**src/rtl/find_first_one_pkg.sv**
```systemverilog
// Shared types, constants and reference model for the leading-one detector.
package ffo_pkg;

  localparam int unsigned FFO_DEFAULT_N = 32;
  localparam int unsigned FFO_MAX_N     = 64;
  localparam int unsigned FFO_MAX_IW    = 6;

  // Result record: any-bit-set flag plus MSB position.
  typedef struct packed {
    logic                  v;
    logic [FFO_MAX_IW-1:0] idx;
  } ffo_res_t;

  // Behavioural leading-one search over the low n bits of x.
  function automatic ffo_res_t ffo_ref(logic [FFO_MAX_N-1:0] x, int n);
    ffo_res_t res;
    res.v   = 1'b0;
    res.idx = '0;
    for (int k = 0; k < n; k++) begin
      if (x[k]) begin
        res.v   = 1'b1;
        res.idx = FFO_MAX_IW'(k);
      end
    end
    return res;
  endfunction

  // First bit of tree level lvl inside the flat valid vector (levels start at 1).
  function automatic int unsigned ffo_v_off(int unsigned lvl, int unsigned p);
    return p - (p >> (lvl - 1));
  endfunction

  // First bit of tree level lvl inside the flat index vector; level k nodes carry k index bits.
  function automatic int unsigned ffo_idx_off(int unsigned lvl, int unsigned p);
    int unsigned off;
    off = 0;
    for (int unsigned k = 1; k < lvl; k++) begin
      off += k * (p >> k);
    end
    return off;
  endfunction

endpackage

```
**src/rtl/find_first_one_if.sv**
```systemverilog
// Scan-word in, registered {valid,index} out.
interface find_first_one_if
  import ffo_pkg::*;
#(
  parameter int unsigned N = FFO_DEFAULT_N
);

  localparam int unsigned INDEX_WIDTH = $clog2(N);

  logic [N-1:0]           testVal;
  logic                   valid;
  logic [INDEX_WIDTH-1:0] index;

  modport master (output testVal, input valid, input index);
  modport slave  (input testVal, output valid, output index);

endinterface

```
**src/rtl/find_first_one_merge.sv**
```systemverilog
// One node of the leading-one tree: the upper half wins whenever it has a set bit.
module ffo_merge #(
  parameter int unsigned W = 1
) (
  input  logic         hi_v,
  input  logic [W-1:0] hi_idx,
  input  logic         lo_v,
  input  logic [W-1:0] lo_idx,
  output logic         v,
  output logic [W:0]   idx
);

  // Combine the two halves; the new MSB of idx records which half was chosen.
  always_comb begin
    v   = hi_v | lo_v;
    idx = hi_v ? {1'b1, hi_idx} : {1'b0, lo_idx};
  end

endmodule

```
**src/rtl/find_first_one.sv**
```systemverilog
// Leading-one detector: position of the most significant set bit, one cycle of latency.
module find_first_one
  import ffo_pkg::*;
#(
  parameter int unsigned N = FFO_DEFAULT_N
) (
  input  logic                  clk,
  input  logic                  reset,
  find_first_one_if.slave       bus
);

  localparam int unsigned INDEX_WIDTH = $clog2(N);
  localparam int unsigned PAD_N       = 1 << INDEX_WIDTH;
  localparam int unsigned V_TOT       = PAD_N - 1;
  localparam int unsigned I_TOT       = ffo_idx_off(INDEX_WIDTH + 1, PAD_N);
  localparam int unsigned V_ROOT      = V_TOT - 1;
  localparam int unsigned I_ROOT      = I_TOT - INDEX_WIDTH;

  logic [PAD_N-1:0]       padded;
  logic [V_TOT-1:0]       v_tree;
  logic [I_TOT-1:0]       idx_tree;

  logic                   valid_d;
  logic                   valid_q;
  logic [INDEX_WIDTH-1:0] index_d;
  logic [INDEX_WIDTH-1:0] index_q;

  // Zero-extend to a power of two; padding bits can never win, so index stays below N.
  assign padded = PAD_N'(bus.testVal);

  // All tree levels live in two flat vectors; level l has PAD_N>>l nodes of l index bits each.
  for (genvar l = 1; l <= int'(INDEX_WIDTH); l++) begin : g_lvl
    localparam int unsigned NODES = PAD_N >> l;
    localparam int unsigned VO    = ffo_v_off(l, PAD_N);
    localparam int unsigned IO    = ffo_idx_off(l, PAD_N);

    if (l == 1) begin : g_leaf
      // Leaves are single bits, so the first level reduces bit pairs directly.
      for (genvar j = 0; j < int'(NODES); j++) begin : g_node
        assign v_tree[VO + j]   = padded[2*j+1] | padded[2*j];
        assign idx_tree[IO + j] = padded[2*j+1];
      end
    end else begin : g_merge
      localparam int unsigned CW  = l - 1;
      localparam int unsigned CVO = ffo_v_off(l - 1, PAD_N);
      localparam int unsigned CIO = ffo_idx_off(l - 1, PAD_N);

      for (genvar j = 0; j < int'(NODES); j++) begin : g_node
        ffo_merge #(
          .W (CW)
        ) u_merge (
          .hi_v   (v_tree[CVO + 2*j + 1]),
          .hi_idx (idx_tree[CIO + (2*j + 1) * CW +: CW]),
          .lo_v   (v_tree[CVO + 2*j]),
          .lo_idx (idx_tree[CIO + (2*j) * CW +: CW]),
          .v      (v_tree[VO + j]),
          .idx    (idx_tree[IO + j * l +: l])
        );
      end
    end
  end

  // Tree root is the next value of the output register.
  always_comb begin
    valid_d = v_tree[V_ROOT];
    index_d = idx_tree[I_ROOT +: INDEX_WIDTH];
  end

  // Output register; reset overrides the incoming word.
  always_ff @(posedge clk) begin
    if (reset) begin
      valid_q <= 1'b0;
      index_q <= '0;
    end else begin
      valid_q <= valid_d;
      index_q <= index_d;
    end
  end

  assign bus.valid = valid_q;
  assign bus.index = index_q;

endmodule

```
**src/flat_wrapper.sv**
```systemverilog
// flat-port wrapper written by rule: the top's interface ports become plain ports
module find_first_one_flat import ffo_pkg::*;
#(
  parameter int unsigned N = FFO_DEFAULT_N
)
  (clk, reset, bus_testVal, bus_valid, bus_index);
  find_first_one_if #(.N(N)) bus_i ();
  input  logic clk;
  input  logic reset;
  input wire logic [$bits(bus_i.testVal)-1:0] bus_testVal;
  output wire logic [$bits(bus_i.valid)-1:0] bus_valid;
  output wire logic [$bits(bus_i.index)-1:0] bus_index;
  assign bus_i.testVal = bus_testVal;
  assign bus_valid = bus_i.valid;
  assign bus_index = bus_i.index;
  find_first_one #(.N(N)) u_core (.clk(clk), .reset(reset), .bus(bus_i));
endmodule
```
**config.mk**
```make
export PLATFORM = ihp-sg13g2
export DESIGN_NAME = find_first_one_flat
export DESIGN_NICKNAME = d
export VERILOG_FILES = /design/src/rtl/find_first_one_pkg.sv /design/src/rtl/find_first_one_if.sv /design/src/rtl/find_first_one_merge.sv /design/src/rtl/find_first_one.sv /design/src/flat_wrapper.sv
export SDC_FILE = /design/constraint.sdc
export NUM_CORES = 1
export LEC_CHECK = 0
export BUFFER_PORTS_ARGS = -buffer_cell sg13g2_buf_4
export CAP_MARGIN = 20
export CORE_AREA = 25 25 88 91
export DETAILED_ROUTE_END_ITERATION = 6
export DIE_AREA = 0 0 113 116
export PLACE_DENSITY = 0.52
export SYNTH_ARGS = -nofsm -noshare
export SYNTH_HDL_FRONTEND = slang
export SYNTH_SLANG_ARGS = --single-unit
```
**constraint.sdc**
```tcl
create_clock -name clk -period 1.35 [get_ports clk]
set_clock_uncertainty 0.15 [all_clocks]
set_input_delay 0.405 -clock clk [delete_from_list [all_inputs] [get_ports clk]]
set_output_delay 0.405 -clock clk [all_outputs]
set_load 0.005 [all_outputs]
```
# Word-level counts from Yosys, hierarchy flattened
# Cells that the tools add are included.
[totals]
ff_bits = 6
in_bits = 34
out_inout_bits = 6
elab_cells = 48
[op_classes]
n_mux = 15
bitwise = 31
[ops]
columns = ["cell", "count"]
rows = [
  ["$or A1 B1 Y1", 31],
  ["$mux W2", 8],
  ["$mux W3", 4],
  ["$mux W4", 2],
  ["$mux W5", 1],
]

# Depth between registers and ports, before layout
# Gate-level depths: netlist of run 1.
[depth]
depth_word = 5
depth_mapped = 5
mapped_depth_nobuf = 5

# Modules after synthesis
# A second synthesis of run 1 with hierarchy kept.
[hier_totals]
hier_cells = 85
area_unflattened_um2 = 1244.7
[modules_own_cells]
columns = ["mod", "instances", "cells_each", "area_per_inst_um2"]
rows = [
  ["find_first_one", 1, 29, 500.8],
  ["ffo_merge (u_core.g_lvl[2].g_merge.g_node[0].u_merge ...)", 8, 3, 36.3],
  ["ffo_merge (u_core.g_lvl[3].g_merge.g_node[0].u_merge ...)", 4, 4, 54.4],
  ["ffo_merge (u_core.g_lvl[4].g_merge.g_node[0].u_merge ...)", 2, 5, 72.6],
  ["ffo_merge (u_core.g_lvl[5].g_merge.g_node[0].u_merge)", 1, 6, 90.7],
]

# Least setup slack after synthesis of run 1
# OpenSTA, ideal clock, no wires.
[synth_timing]
path_type = "in2reg"
startpoint = "input bus_testVal[7]"
endpoint = "register u_core.index_q[0], in the netlist u_core.bus.index[0]"
setup_time_ps = 123
arrival_time_ps = 1015
path_slack_ps = 63
cell_stages = 5
n_path_buf = 0
cell_sequence = "or4_1 -> a21o_1 -> a221oi_1 -> o21ai_1 -> a21oi_1"
[synth_via]
elab_chain_cells = 5
[synth_rtl]
columns = ["element", "line_no", "source"]
rows = [
  ["start, declared", "flat_wrapper.sv:10", "input wire logic [$bits(bus_i.testVal)-1:0] bus_testVal;"],
  ["$or A1 B1 Y1", "find_first_one.sv:40", "assign v_tree[VO + j] = padded[2*j+1] | padded[2*j];"],
  ["$mux W2 or $or A1 B1 Y1 (tied branches)", "find_first_one_merge.sv:16, find_first_one_merge.sv:15", ""],
  ["$mux W3 *", "find_first_one_merge.sv:16", "idx = hi_v ? {1'b1, hi_idx} : {1'b0, lo_idx};"],
  ["$mux W4 *", "find_first_one_merge.sv:16", ""],
  ["$mux W5 *", "find_first_one_merge.sv:16", ""],
  ["end signal, assigned", "find_first_one.sv:76", "index_q <= index_d;"],
  ["end, declared", "find_first_one.sv:26", "logic [INDEX_WIDTH-1:0] index_q;"],
]
# Every way passes the cells marked *; elsewhere a longest branch is shown, timed or not.
# A chain may end at the register's enable or synchronous reset.

# Worst setup path after layout of run 1
# Ends and elaborated chain as after synthesis.

==> results.md, run 1 <==
Run status:
- The flow ran to the end, and the final reports show no timing, DRC or antenna violations.

GRT:
- The Metal3 usage in global routing is 0.0482.
- The global routing Metal2 resource utilization is 0.0830.
- The Metal4 layer usage reported by global route is 0.
- The most used routing layer in global routing is Metal2.
- Across every metal layer, demand over resource in global routing totals 0.0319.
- The via count of the first global-routing pass is between 700 and 800.
- The maximum number of pins on one net before global-route repair is 7.
- The number of antenna violations at the first check in global routing is 0.
- The leftover overflow at the end of global routing is 0.
- The first global-routing pass estimated 4.56 mm of wire.

Floorplan:
- In this run the core area contains 17 standard-cell rows.
- In this run the horizontal extent of the chip is 113 µm.
- The die covers 13,100 µm².
- The total I/O pin count is 40.
- The starting density of the core is 0.231.
- The number of well taps is 0.
- The die is 116 µm tall.
- The core region is ~4000 µm².

Timing:
- The least setup slack across all paths after layout is roughly 130 ps.
- Of the available clock period, the critical path in the final layout requires 0.904.
- The final critical delay including setup and external delays is 1220 ps.
- In this run the tightest slew margin relative to its limit is 0.921.
- The smallest hold slack is around 260 ps.
- The max-slew violation total from the final report is 0.
- The max-fanout violation count is 0.
- Setup repair after global routing left no endpoint under its margin.
- The final count of hold timing violations is 0.
- Timing would allow up to 820 MHz.
- The measured slew at the worst slew-check pin is between 150 and 200 ps.
- The total setup violations reported at the end of the flow is 0.

Logic synthesis:
- For this run, the number of Yosys warnings is 1.
- The share of Yosys cell area claimed by the top area cell type is 0.317.
- The synthesized netlist contains 17 unique library cells.
- The mapped netlist covers about 930 µm².
- The portion of the post-synthesis area used by sequential elements is 0.317.
- The count of mapped cells out of synthesis is 76.
- Yosys attributes the largest share of cell area to sg13g2_dfrbpq_1 32%, sg13g2_a21oi_1 12%, sg13g2_o21ai_1 7.8%.
- The count of state elements after synthesis is 6.
- The synthesized area per cell is around 12 µm².
- The most used flip-flop cell after synthesis is sg13g2_dfrbpq_1.
- sg13g2_dfrbpq_1 takes more of the synthesized area than any other cell.

Route:
- After detailed routing, the average wire length per cell comes to approximately 21 µm.
- The total DRC errors in the routed layout is 0.
- In this run, the number of DRC markers left after iteration 0 of detailed routing was 40.
- The total detailed-routing wirelength is 2.93 mm.
- The detailed-routing iteration count for the pre-antenna-repair pass is 4.
- The count of nets left with antenna violations once routing finished came out at 0.
- Summing over every cut layer, the via total after detailed routing is 667.
- The routed via count divided by cell count is 4.76.

Worst setup path:
- Together, buffers and inverters on the worst path number 1.
- STA classifies the critical path endpoint as a flop.
- The family with the most delay on the worst path is compound AO/OA/AOI/OAI gates.
- The peak fanout along the critical path is 2.
- Traced cell by cell, the critical path runs through buf_4 > or4_1 > a21o_1 > a221oi_1 > o21ai_1 > a21oi_1.
- The number of cells on the critical path is 6.
- For the worst setup path, the data arrival time is 1090 ps.
- On the critical path, the stage with the largest delay is an instance of sg13g2_or4_1.
- The required time of the worst setup path is 1220 ps.
- The critical path is of the input pin to flop type.
- The maximum single-stage delay on the critical path is 210 ps.
- Tracing the worst setup path back leads to its startpoint at bus_testVal[7].
- STA classifies the critical path startpoint as an input pin.

Hold path:
- The startpoint of the lowest-slack hold path is reset.
- In this run the worst hold path is classified as input pin to flop.
- Along the worst hold path, the cell count comes to 2.

Finish:
- After filler insertion, the fill cell instance count of the layout stands at 271.
- The area of all sequential standard cells is 294 µm².
- The multi-input gate area in the final layout is 572 µm².
- The most common cell after layout, fill and taps aside is sg13g2_buf_4.
- The area growth from synthesis to layout is 81.2%.
- The net count of the finished layout is approximately 180.
- The library cells used most frequently in the layout, excluding fill and tap cells, are 39 x sg13g2_buf_4, 17 x sg13g2_buf_1, 12 x sg13g2_a21oi_1, 10 x sg13g2_inv_1, 8 x sg13g2_o21ai_1.
- Excluding fillers, the count of instances in the completed layout stands at 140.
- Of the cells placed in the final design, the portion with a size suffix greater than 1 is 0.314.
- The number of diodes is 0.

Placement:
- At the placement stage, the worst setup path has a slack of -20.5 ps.
- The cell total after placement is 137.
- The total half-perimeter wirelength after legalization and detailed placement is 2.70 mm.
- The number of port buffers is 39.
- Routability-driven placement finished with a final weighted congestion of 0.507.

CTS:
- The sink count of the clock tree is 6.
- Post-CTS timing repair inserted 0 buffers for setup.
- Clock-pin slew was measured on the worst setup and hold paths at about 40 ps.
- The clock tree buffer depth is 2.
- The number of buffers added to fix hold violations after cts is 0.
- In this run, post-CTS repair resized a total of 0 instances.
- In this run, CTS created clock tree buffers numbering 3.
- The clock tree from TritonCTS is built.
- The number of levels in the clock H-tree is 1.
- The CTS root buffer is sg13g2_buf_2.

Pwr:
- For this design the ratio of total power to cell area is 264 nW/µm².
- The worst IR drop on VDD is 1040 µV.
- The analysis attributes to cell leakage a power of 0.154 µW.
- Summing internal, switching and leakage power gives roughly 440 µW.

Flow run:
- The number of maximum-capacitance constraint violations is 0.
-- kinds of logic after synthesis --
kind of cell           count (synthesis)  synth area share
buffers and inverters                 10            0.0587
AND/OR/NAND/NOR                       35             0.364
other                                  1           0.00783
AO/OA/AOI/OAI                         24             0.252
flip-flops                             6             0.317
-- Yosys cell counts, types with 3 or more instances --
library cell and instances:
sg13g2_a21o_1 3, sg13g2_a21oi_1 12, sg13g2_dfrbpq_1 6, sg13g2_inv_1 10, sg13g2_nand2_1 4, sg13g2_nor2_1 7
sg13g2_nor2b_1 3, sg13g2_nor3_1 3, sg13g2_nor4_1 5, sg13g2_o21ai_1 8, sg13g2_or2_1 6, sg13g2_or4_1 3
-- layer usage --
| layer | wire length (µm) | up-vias |
|---|---|---|
| Metal1 | - | 393 |
| Metal2 | 1730 | 274 |
| Metal3 | 1200 | 0 |
| Metal4 | 0 | 0 |
| Metal5 | 0 | - |
-- path summary, 6_finish.rpt --
path,to,slack [ps]
max,u_core.bus.index[0],130
min,u_core.bus.index[0],260
-- cell type report --
class	instances	share of cell area
Clock buffer	3	0.0162
Sequential cell	6	0.175
Multi-Input combinational cell	59	0.340
Timing Repair Buffer	56	0.410
Tie cell	6	0.0259
Inverter	10	0.0324
-- state kept, by name, indices dropped and copies added (netlist names) --
name	flops
u_core.bus.index	5
u_core.bus.valid	1
-- per-stage QoR --
step	TNS (ps)	util	instance area [µm²]
6_report	0	0.419	1680
3_3_place_gp	-42.3	0.412	1650
4_1_cts	0	0.419	1680
3_5_place_dp	-20.5	0.412	1650
2_1_floorplan	0	-	963
5_1_grt	0	0.419	1680
-- power breakdown --
group	switching [µW]	internal, µW
Clock	35.6	43.5
Combinational	40.8	74.4
Sequential	1.90	246
Total	78.4	364
(Power assumes the default switching activity.)
==> run 2, diff against run 1 <==
BUFFER_PORTS_ARGS = not set   (was -buffer_cell sg13g2_buf_4)
DONT_BUFFER_PORTS = 1   (was not set)
MAX_ROUTING_LAYER = Metal4   (was not set)
PLACE_DENSITY = 0.4   (was 0.52)
==> run 2 against run 1 <==
Net effect:
- total power is 18% lower
- hold slack worse by 92 ps
- non-clock buffer count decreased by 51
- via count shrank 23%
- critical path type unchanged
- critical endpoint unchanged
- highest routed layer unchanged
==> results.md, run 2 (synthesized netlist as in run 1, its figures left out) <==
Run status:
- The run finished with clean final reports.

Timing:
- Setup violations remaining at the end of the flow were counted as 0.
- The fraction of the cycle the final worst path needs is 0.901.
- The routed design could run at a clock period as short as 1220 ps.
- The least setup slack across all paths after layout is 134 ps.
- The max-fanout violation count was 0.
- Setup repair after global routing left no endpoint under its margin.
- In this run the tightest slew margin relative to its limit is 0.903.
- The max-slew violation total from the final report is 0.
- The final count of hold timing violations came to 0.
- At the pin with the least slew margin, the transition time is 242 ps.
- For this run, the top clock speed supported by timing is 822 MHz.

CTS:
- The sink count of the clock tree is 6.
- The number of buffers created by CTS is 3.
- In this run the clock root is driven by a sg13g2_buf_2.
- Once the clock tree was built, the resizer swapped 0 gates to a different size.
- TritonCTS built the clock tree.
- The number of levels in the clock H-tree is 1.
- The clock passes through at most 2 buffers.
- After clock tree synthesis, the clock-pin slew on the worst setup and hold paths is about 40 ps.
- Once the clock tree was built, the setup fixing pass inserted 0 buffers.
- The number of buffers added to fix hold violations after cts is 0.

Floorplan:
- The starting density of the core is 0.231.
- The placeable core area is ~4000 µm².
- For this floorplan the total number of well-tap instances is 0.
- The die is 113 µm wide.
- The number of cell rows is 17.
- During I/O placement, the number of pins put on the boundary was 40.
- The overall die height is 116 µm.
- The die footprint is 13,100 µm².

Worst setup path:
- For the worst setup path, the data required time is roughly 1200 ps.
- The family with the most delay on the worst path is compound AO/OA/AOI/OAI gates.
- The peak fanout along the critical path is 3.
- The maximum single-stage delay on the critical path is 200 ps.
- STA classifies the critical path endpoint as a flop.
- Data on the critical path arrives at its endpoint at 1080 ps.
- The category of the worst setup path launch point is an input pin.
- The worst path buffer plus inverter count is 0.
- The critical path goes through or4_1 > a21o_1 > a221oi_1 > o21ai_1 > a21oi_1.
- For this design, the slowest cell found on the critical path is sg13g2_or4_1.
- The critical path is of the input pin to flop type.

Hold path:
- In this run the most critical hold path is launched from reset.
- Along the worst hold path, the cell count comes to 1.
- The type of the most critical hold path is input pin to flop.
- The sink of the worst hold path is u_core.bus.index[2].

Pwr:
- Of the total power, registers draw 0.693.
- The internal power contribution is 307 µW.
- Summed over all cells, the static leakage comes to 0.184 µW.
- The total power per unit cell area is 351 nW/µm².
- The combinational share of power is 0.090.
- The net switching power figure is 54.1 µW.
- Of the total power, the clock network draws 0.217.
- Of the total power, the share spent switching nets is 0.150.
- The worst-case IR drop observed on VDD is roughly 280 µV.

GRT:
- The first-pass GRT wire length is approximately 3.9 mm.
- The maximum number of pins on one net before global-route repair is 7.
- The leftover overflow at the end of global routing is 0.
- The via count of the first global-routing pass was 579.
- The number of antenna violations at the first check in global routing is 0.
- The global-route usage over all layers is 0.0381.

Route:
- The routed via count divided by cell count is 5.74.
- Wires add up to ~2.6 mm.
- The vias after detailed routing is 511.
- In the routed design, unresolved DRC markers number 0.
- The final antenna-violating net count is 0.
- The DRC violation total after the first TritonRoute iteration is 28.
- The detailed-routing iteration count for the pre-antenna-repair pass is 2.
- After detailed routing, the average wire length per cell comes to 28.9 µm.

Placement:
- The pre-CTS worst setup slack is -14.5 ps.
- Buffers placed on the I/O ports in this run total 0.
- The routability congestion estimate is 0.634.
- The total half-perimeter wirelength after legalization and detailed placement is 2.40 mm.

Finish:
- The area growth from synthesis to layout is 10.8%.
- The net count of the finished layout is ~130.
- Of the cells placed in the final design, the portion with a size suffix greater than 1 is 0.0562.
- The filler cell count is 301.
- The final core utilization is 0.256.
- In the layout the commonest cells are 12 x sg13g2_a21oi_1, 10 x sg13g2_inv_1, 8 x sg13g2_o21ai_1, 7 x sg13g2_nor2_1.
- The number of antenna diodes in the final layout is 0.
- The most common cell after layout, fill and taps aside is sg13g2_a21oi_1.
- The register with the most flip-flops in the layout has 5 of them.

Flow run:
- The tool flagged a number of max-cap violations equal to 0.
==> run 2: cell types whose count changed in the layout (fill, tap and decap cells not counted) <==
| cell | before | now |
|---|---|---|
| sg13g2_buf_1 | 17 | 5 |
| sg13g2_buf_4 | 39 | 0 |
==> run 2: metrics by stage <==
stage / total power (µW) / hold slack, ps / instances / instance area, µm² / setup TNS, ps
2_1_floorplan: 278 / 308 / 81 / 963 / 0
3_3_place_gp: 286 / 316 / 86 / 1000 / -29.2
3_5_place_dp: 286 / 316 / 86 / 1000 / -14.5
4_1_cts: 365 / 165 / 89 / 1030 / 0
5_1_grt: 376 / 157 / 89 / 1030 / 0
6_report: 361 / 167 / 89 / 1030 / 0
==> run 2: how the worst max path moves through the flow <==
stage,from,to,slack [ps],depth (start not counted)
after floorplan,bus_testVal[7],u_core.bus.index[0],60,5
after CTS,bus_testVal[7],u_core.bus.index[0],130,5
after global placement,bus_testVal[7],u_core.bus.index[0],-30,5
final,bus_testVal[7],u_core.bus.index[0],130,5
after detailed placement,bus_testVal[7],u_core.bus.index[0],-10,5
after global routing,bus_testVal[7],u_core.bus.index[0],60,5
==> run 2: final cells by class <==
cell class	count	area, µm²	share of cell area
tie	6	43.5	0.0424
sequential	6	294	0.286
inverter	10	54.4	0.0530
clock buffer	3	27.2	0.0265
timing repair buffer	5	36.3	0.0353
multi-input combinational	59	572	0.557
==> run 2: routing by layer <==
metal,GRT usage,wire (µm),up-vias
Metal1,-,-,290
Metal2,0.0724,1570,221
Metal5,-,0,-
Metal3,0.0412,1000,0
Metal4,0,0,0
==> run 2: power by group through the flow <==
stage	Sequential [µW]	Clock (µW)	Combinational, µW
2_1_floorplan	250	0	27.2
3_3_place_gp	253	0	32.8
3_5_place_dp	253	0	32.6
6_report	250	78.4	32.4
5_1_grt	251	87.6	37.8
4_1_cts	251	81.3	32.8
==> run 3, diff against run 2 <==
GPL_ROUTABILITY_DRIVEN = 0   (was not set)
GPL_TIMING_DRIVEN = 0   (was not set)
REMOVE_ABC_BUFFERS = 1   (was not set)
==> run 3 against run 2 <==
Net effect:
- global-route usage shrank 0.16 points
- critical path type unchanged
- wire length shrank 2.7%
- sequential cell count is the same
- largest power group unchanged
- fmax shrank 0.44%
- clock power grew 1%
- setup slack lost 5.3 ps
- via count shrank 3.1%
- highest routed layer is now Metal4
- final cell count shrank 5.6%
- die area is the same
- largest cell class unchanged
- combinational power shrank 2%
==> results.md, run 3 (synthesized netlist as in run 1, its figures left out) <==
Flow run:
- Across the run, the number of max-cap violations was 0.

Pwr:
- The total power is about 360 µW.
- The reported leakage power is 0.188 µW.
- IR analysis of the VDD net gives a maximum drop of 283 µV.
- In this run the power density over the cells is 365 nW/µm².

Timing:
- Dividing the final minimum period by the clock period gives 0.905.
- The worst path needs 1220 ps of the cycle, external delays included.
- The setup TNS is 0 ps.
- For this run, the top clock speed supported by timing is 819 MHz.
- Setup repair after global routing left no endpoint under its margin.
- Setup violations remaining at the end of the flow were counted as 0.
- The smallest hold slack is 165 ps.
- The final count of hold timing violations came to 0.
- The max-slew violation total from the final report is 0.
- The worst slew slack as a fraction of its limit is 0.898.
- The max-fanout violation count is 0.
- Across all setup checks in the final design, the least slack found is 129 ps.
- At the pin with the least slew margin, the transition time is 257 ps.

Finish:
- The flip-flop count of the largest register after layout is 5.
- After filler insertion, the fill cell instance count of the layout stands at ~290.
- Leaving out fill and tap cells, the most frequent cell in the layout is sg13g2_a21oi_1.
- After the last flow step, the layout net total stands at 120.
- The final non-filler cell total is 84.
- The number of diodes is 0.
- The library cells used most frequently in the layout, excluding fill and tap cells, are 12 x sg13g2_a21oi_1, 10 x sg13g2_inv_1, 8 x sg13g2_o21ai_1, 7 x sg13g2_nor2_1.
- Of the cells placed in the final design, the portion with a size suffix greater than 1 is 0.0595.
- Compared with the post-synthesis result, the final layout area differs by 6.85%.

CTS:
- The number of levels in the clock H-tree is 1.
- No sink is reached through more buffers than the 2 on the longest clock path.
- CTS saw 6 sinks.
- The post-CTS setup-driven buffer insertion count is 0.
- In this run, CTS created clock tree buffers numbering 3.
- The register clock-pin slew on the reported worst setup and hold paths is 40 ps.
- After clock tree synthesis, the flow added hold-fix buffers numbering 0.
- The clock tree from TritonCTS is built.
- After clock tree synthesis, the repair step resized 0 gates.
- The tree is rooted in a sg13g2_buf_2.

Worst setup path:
- The required time of the worst setup path is about 1200 ps.
- Along the worst path, the maximum fanout reaches 3.
- The kind of capture point of the worst setup path is a flop.
- The worst setup path is of the input pin to flop kind.
- The data arrival time of the critical path is between 1000 and 1500 ps.
- The category of the worst setup path launch point is an input pin.

Floorplan:
- The placeable core area is around 4000 µm².
- The overall die height is 116 µm.
- The die covers 13,100 µm².
- The initialized floorplan defines 17 standard-cell rows.
- The total I/O pin count is 40.
- The starting density of the core is 0.231.
- Across the placement rows, the number of tap cells is 0.
- In this run the horizontal extent of the chip is 113 µm.

Route:
- Using the TritonRoute via totals, the vias-per-cell ratio works out to approximately 6.
- The routed length per placed instance is around 30 µm.
- For this run, design rule violations remaining after detail routing come to 0.
- The final antenna-violating net count is 0.
- The vias after detailed routing is 495.
- The Metal3 layer wire length in the routed design is around 970 µm.
- Before antenna repair, the detailed router went through 4 iterations.
- The detailed router put a total of 1.51 mm of wire on Metal2.
- The DRC violation total after the first TritonRoute iteration is 33.
- The final layout contains routed wiring with a total length of 2.50 mm.
- Detailed routing placed a total of 17 µm of wire on Metal4.

Placement:
- Before CTS, the worst setup slack after placement is -37.8 ps.
- During placement, the flow inserted port buffers numbering 0.
- Including well taps, the total number of placed cells is 81.

GRT:
- After global routing the overflow that remains totals 0.
- The first global-routing pass estimated roughly 3.6 mm of wire.
- The via count of the first global-routing pass is 539.
- The maximum number of pins on one net before global-route repair is 7.
- The number of antenna violations at the first check in global routing is 0.
- The global-route usage over all layers is 0.0365.

Run status:
- The run finished with clean final reports.

Hold path:
- In this run the worst hold path is classified as input pin to flop.
## run 3: cell count changes in the layout (fill, tap and decap cells not counted)
cell	change
sg13g2_buf_1	-5
## run 3: worst paths after layout
path           start             endpoint  cells after the start
max   bus_testVal[7]  u_core.bus.index[0]                      5
min            reset  u_core.bus.index[0]                      1
## run 3: cell type report
class	count	area [µm²]	area share
clock buffer	3	27.2	0.0275
inverter	10	54.4	0.0549
multi-input combinational	59	572	0.577
sequential	6	294	0.297
tie	6	43.5	0.0440
## run 3: worst max-delay path: stages
cell and delay (ps):
sg13g2_or4_1 230, sg13g2_a21o_1 130, sg13g2_a221oi_1 150, sg13g2_o21ai_1 100
sg13g2_a21oi_1 80
## run 3: power breakdown
part / internal (µW) / switching (µW)
Combinational: 16.0 / 15.9
Sequential: 246 / 3.29
Clock: 43.5 / 35.9
Total: 306 / 55.0
## run 3: per-stage QoR
| stage | instance area (µm²) | utilization |
|---|---|---|
| global placement | 963 | 0.240 |
| detailed placement | 963 | 0.240 |
| CTS | 991 | 0.247 |
| global route | 991 | 0.247 |
| floorplan | 963 | - |
| finish | 991 | 0.247 |
## run 3: layer usage
metal   GRT usage  part of all wire
Metal2     0.0710              0.61
Metal4          0            0.0068
Metal3     0.0381              0.39
Metal5          -                 0
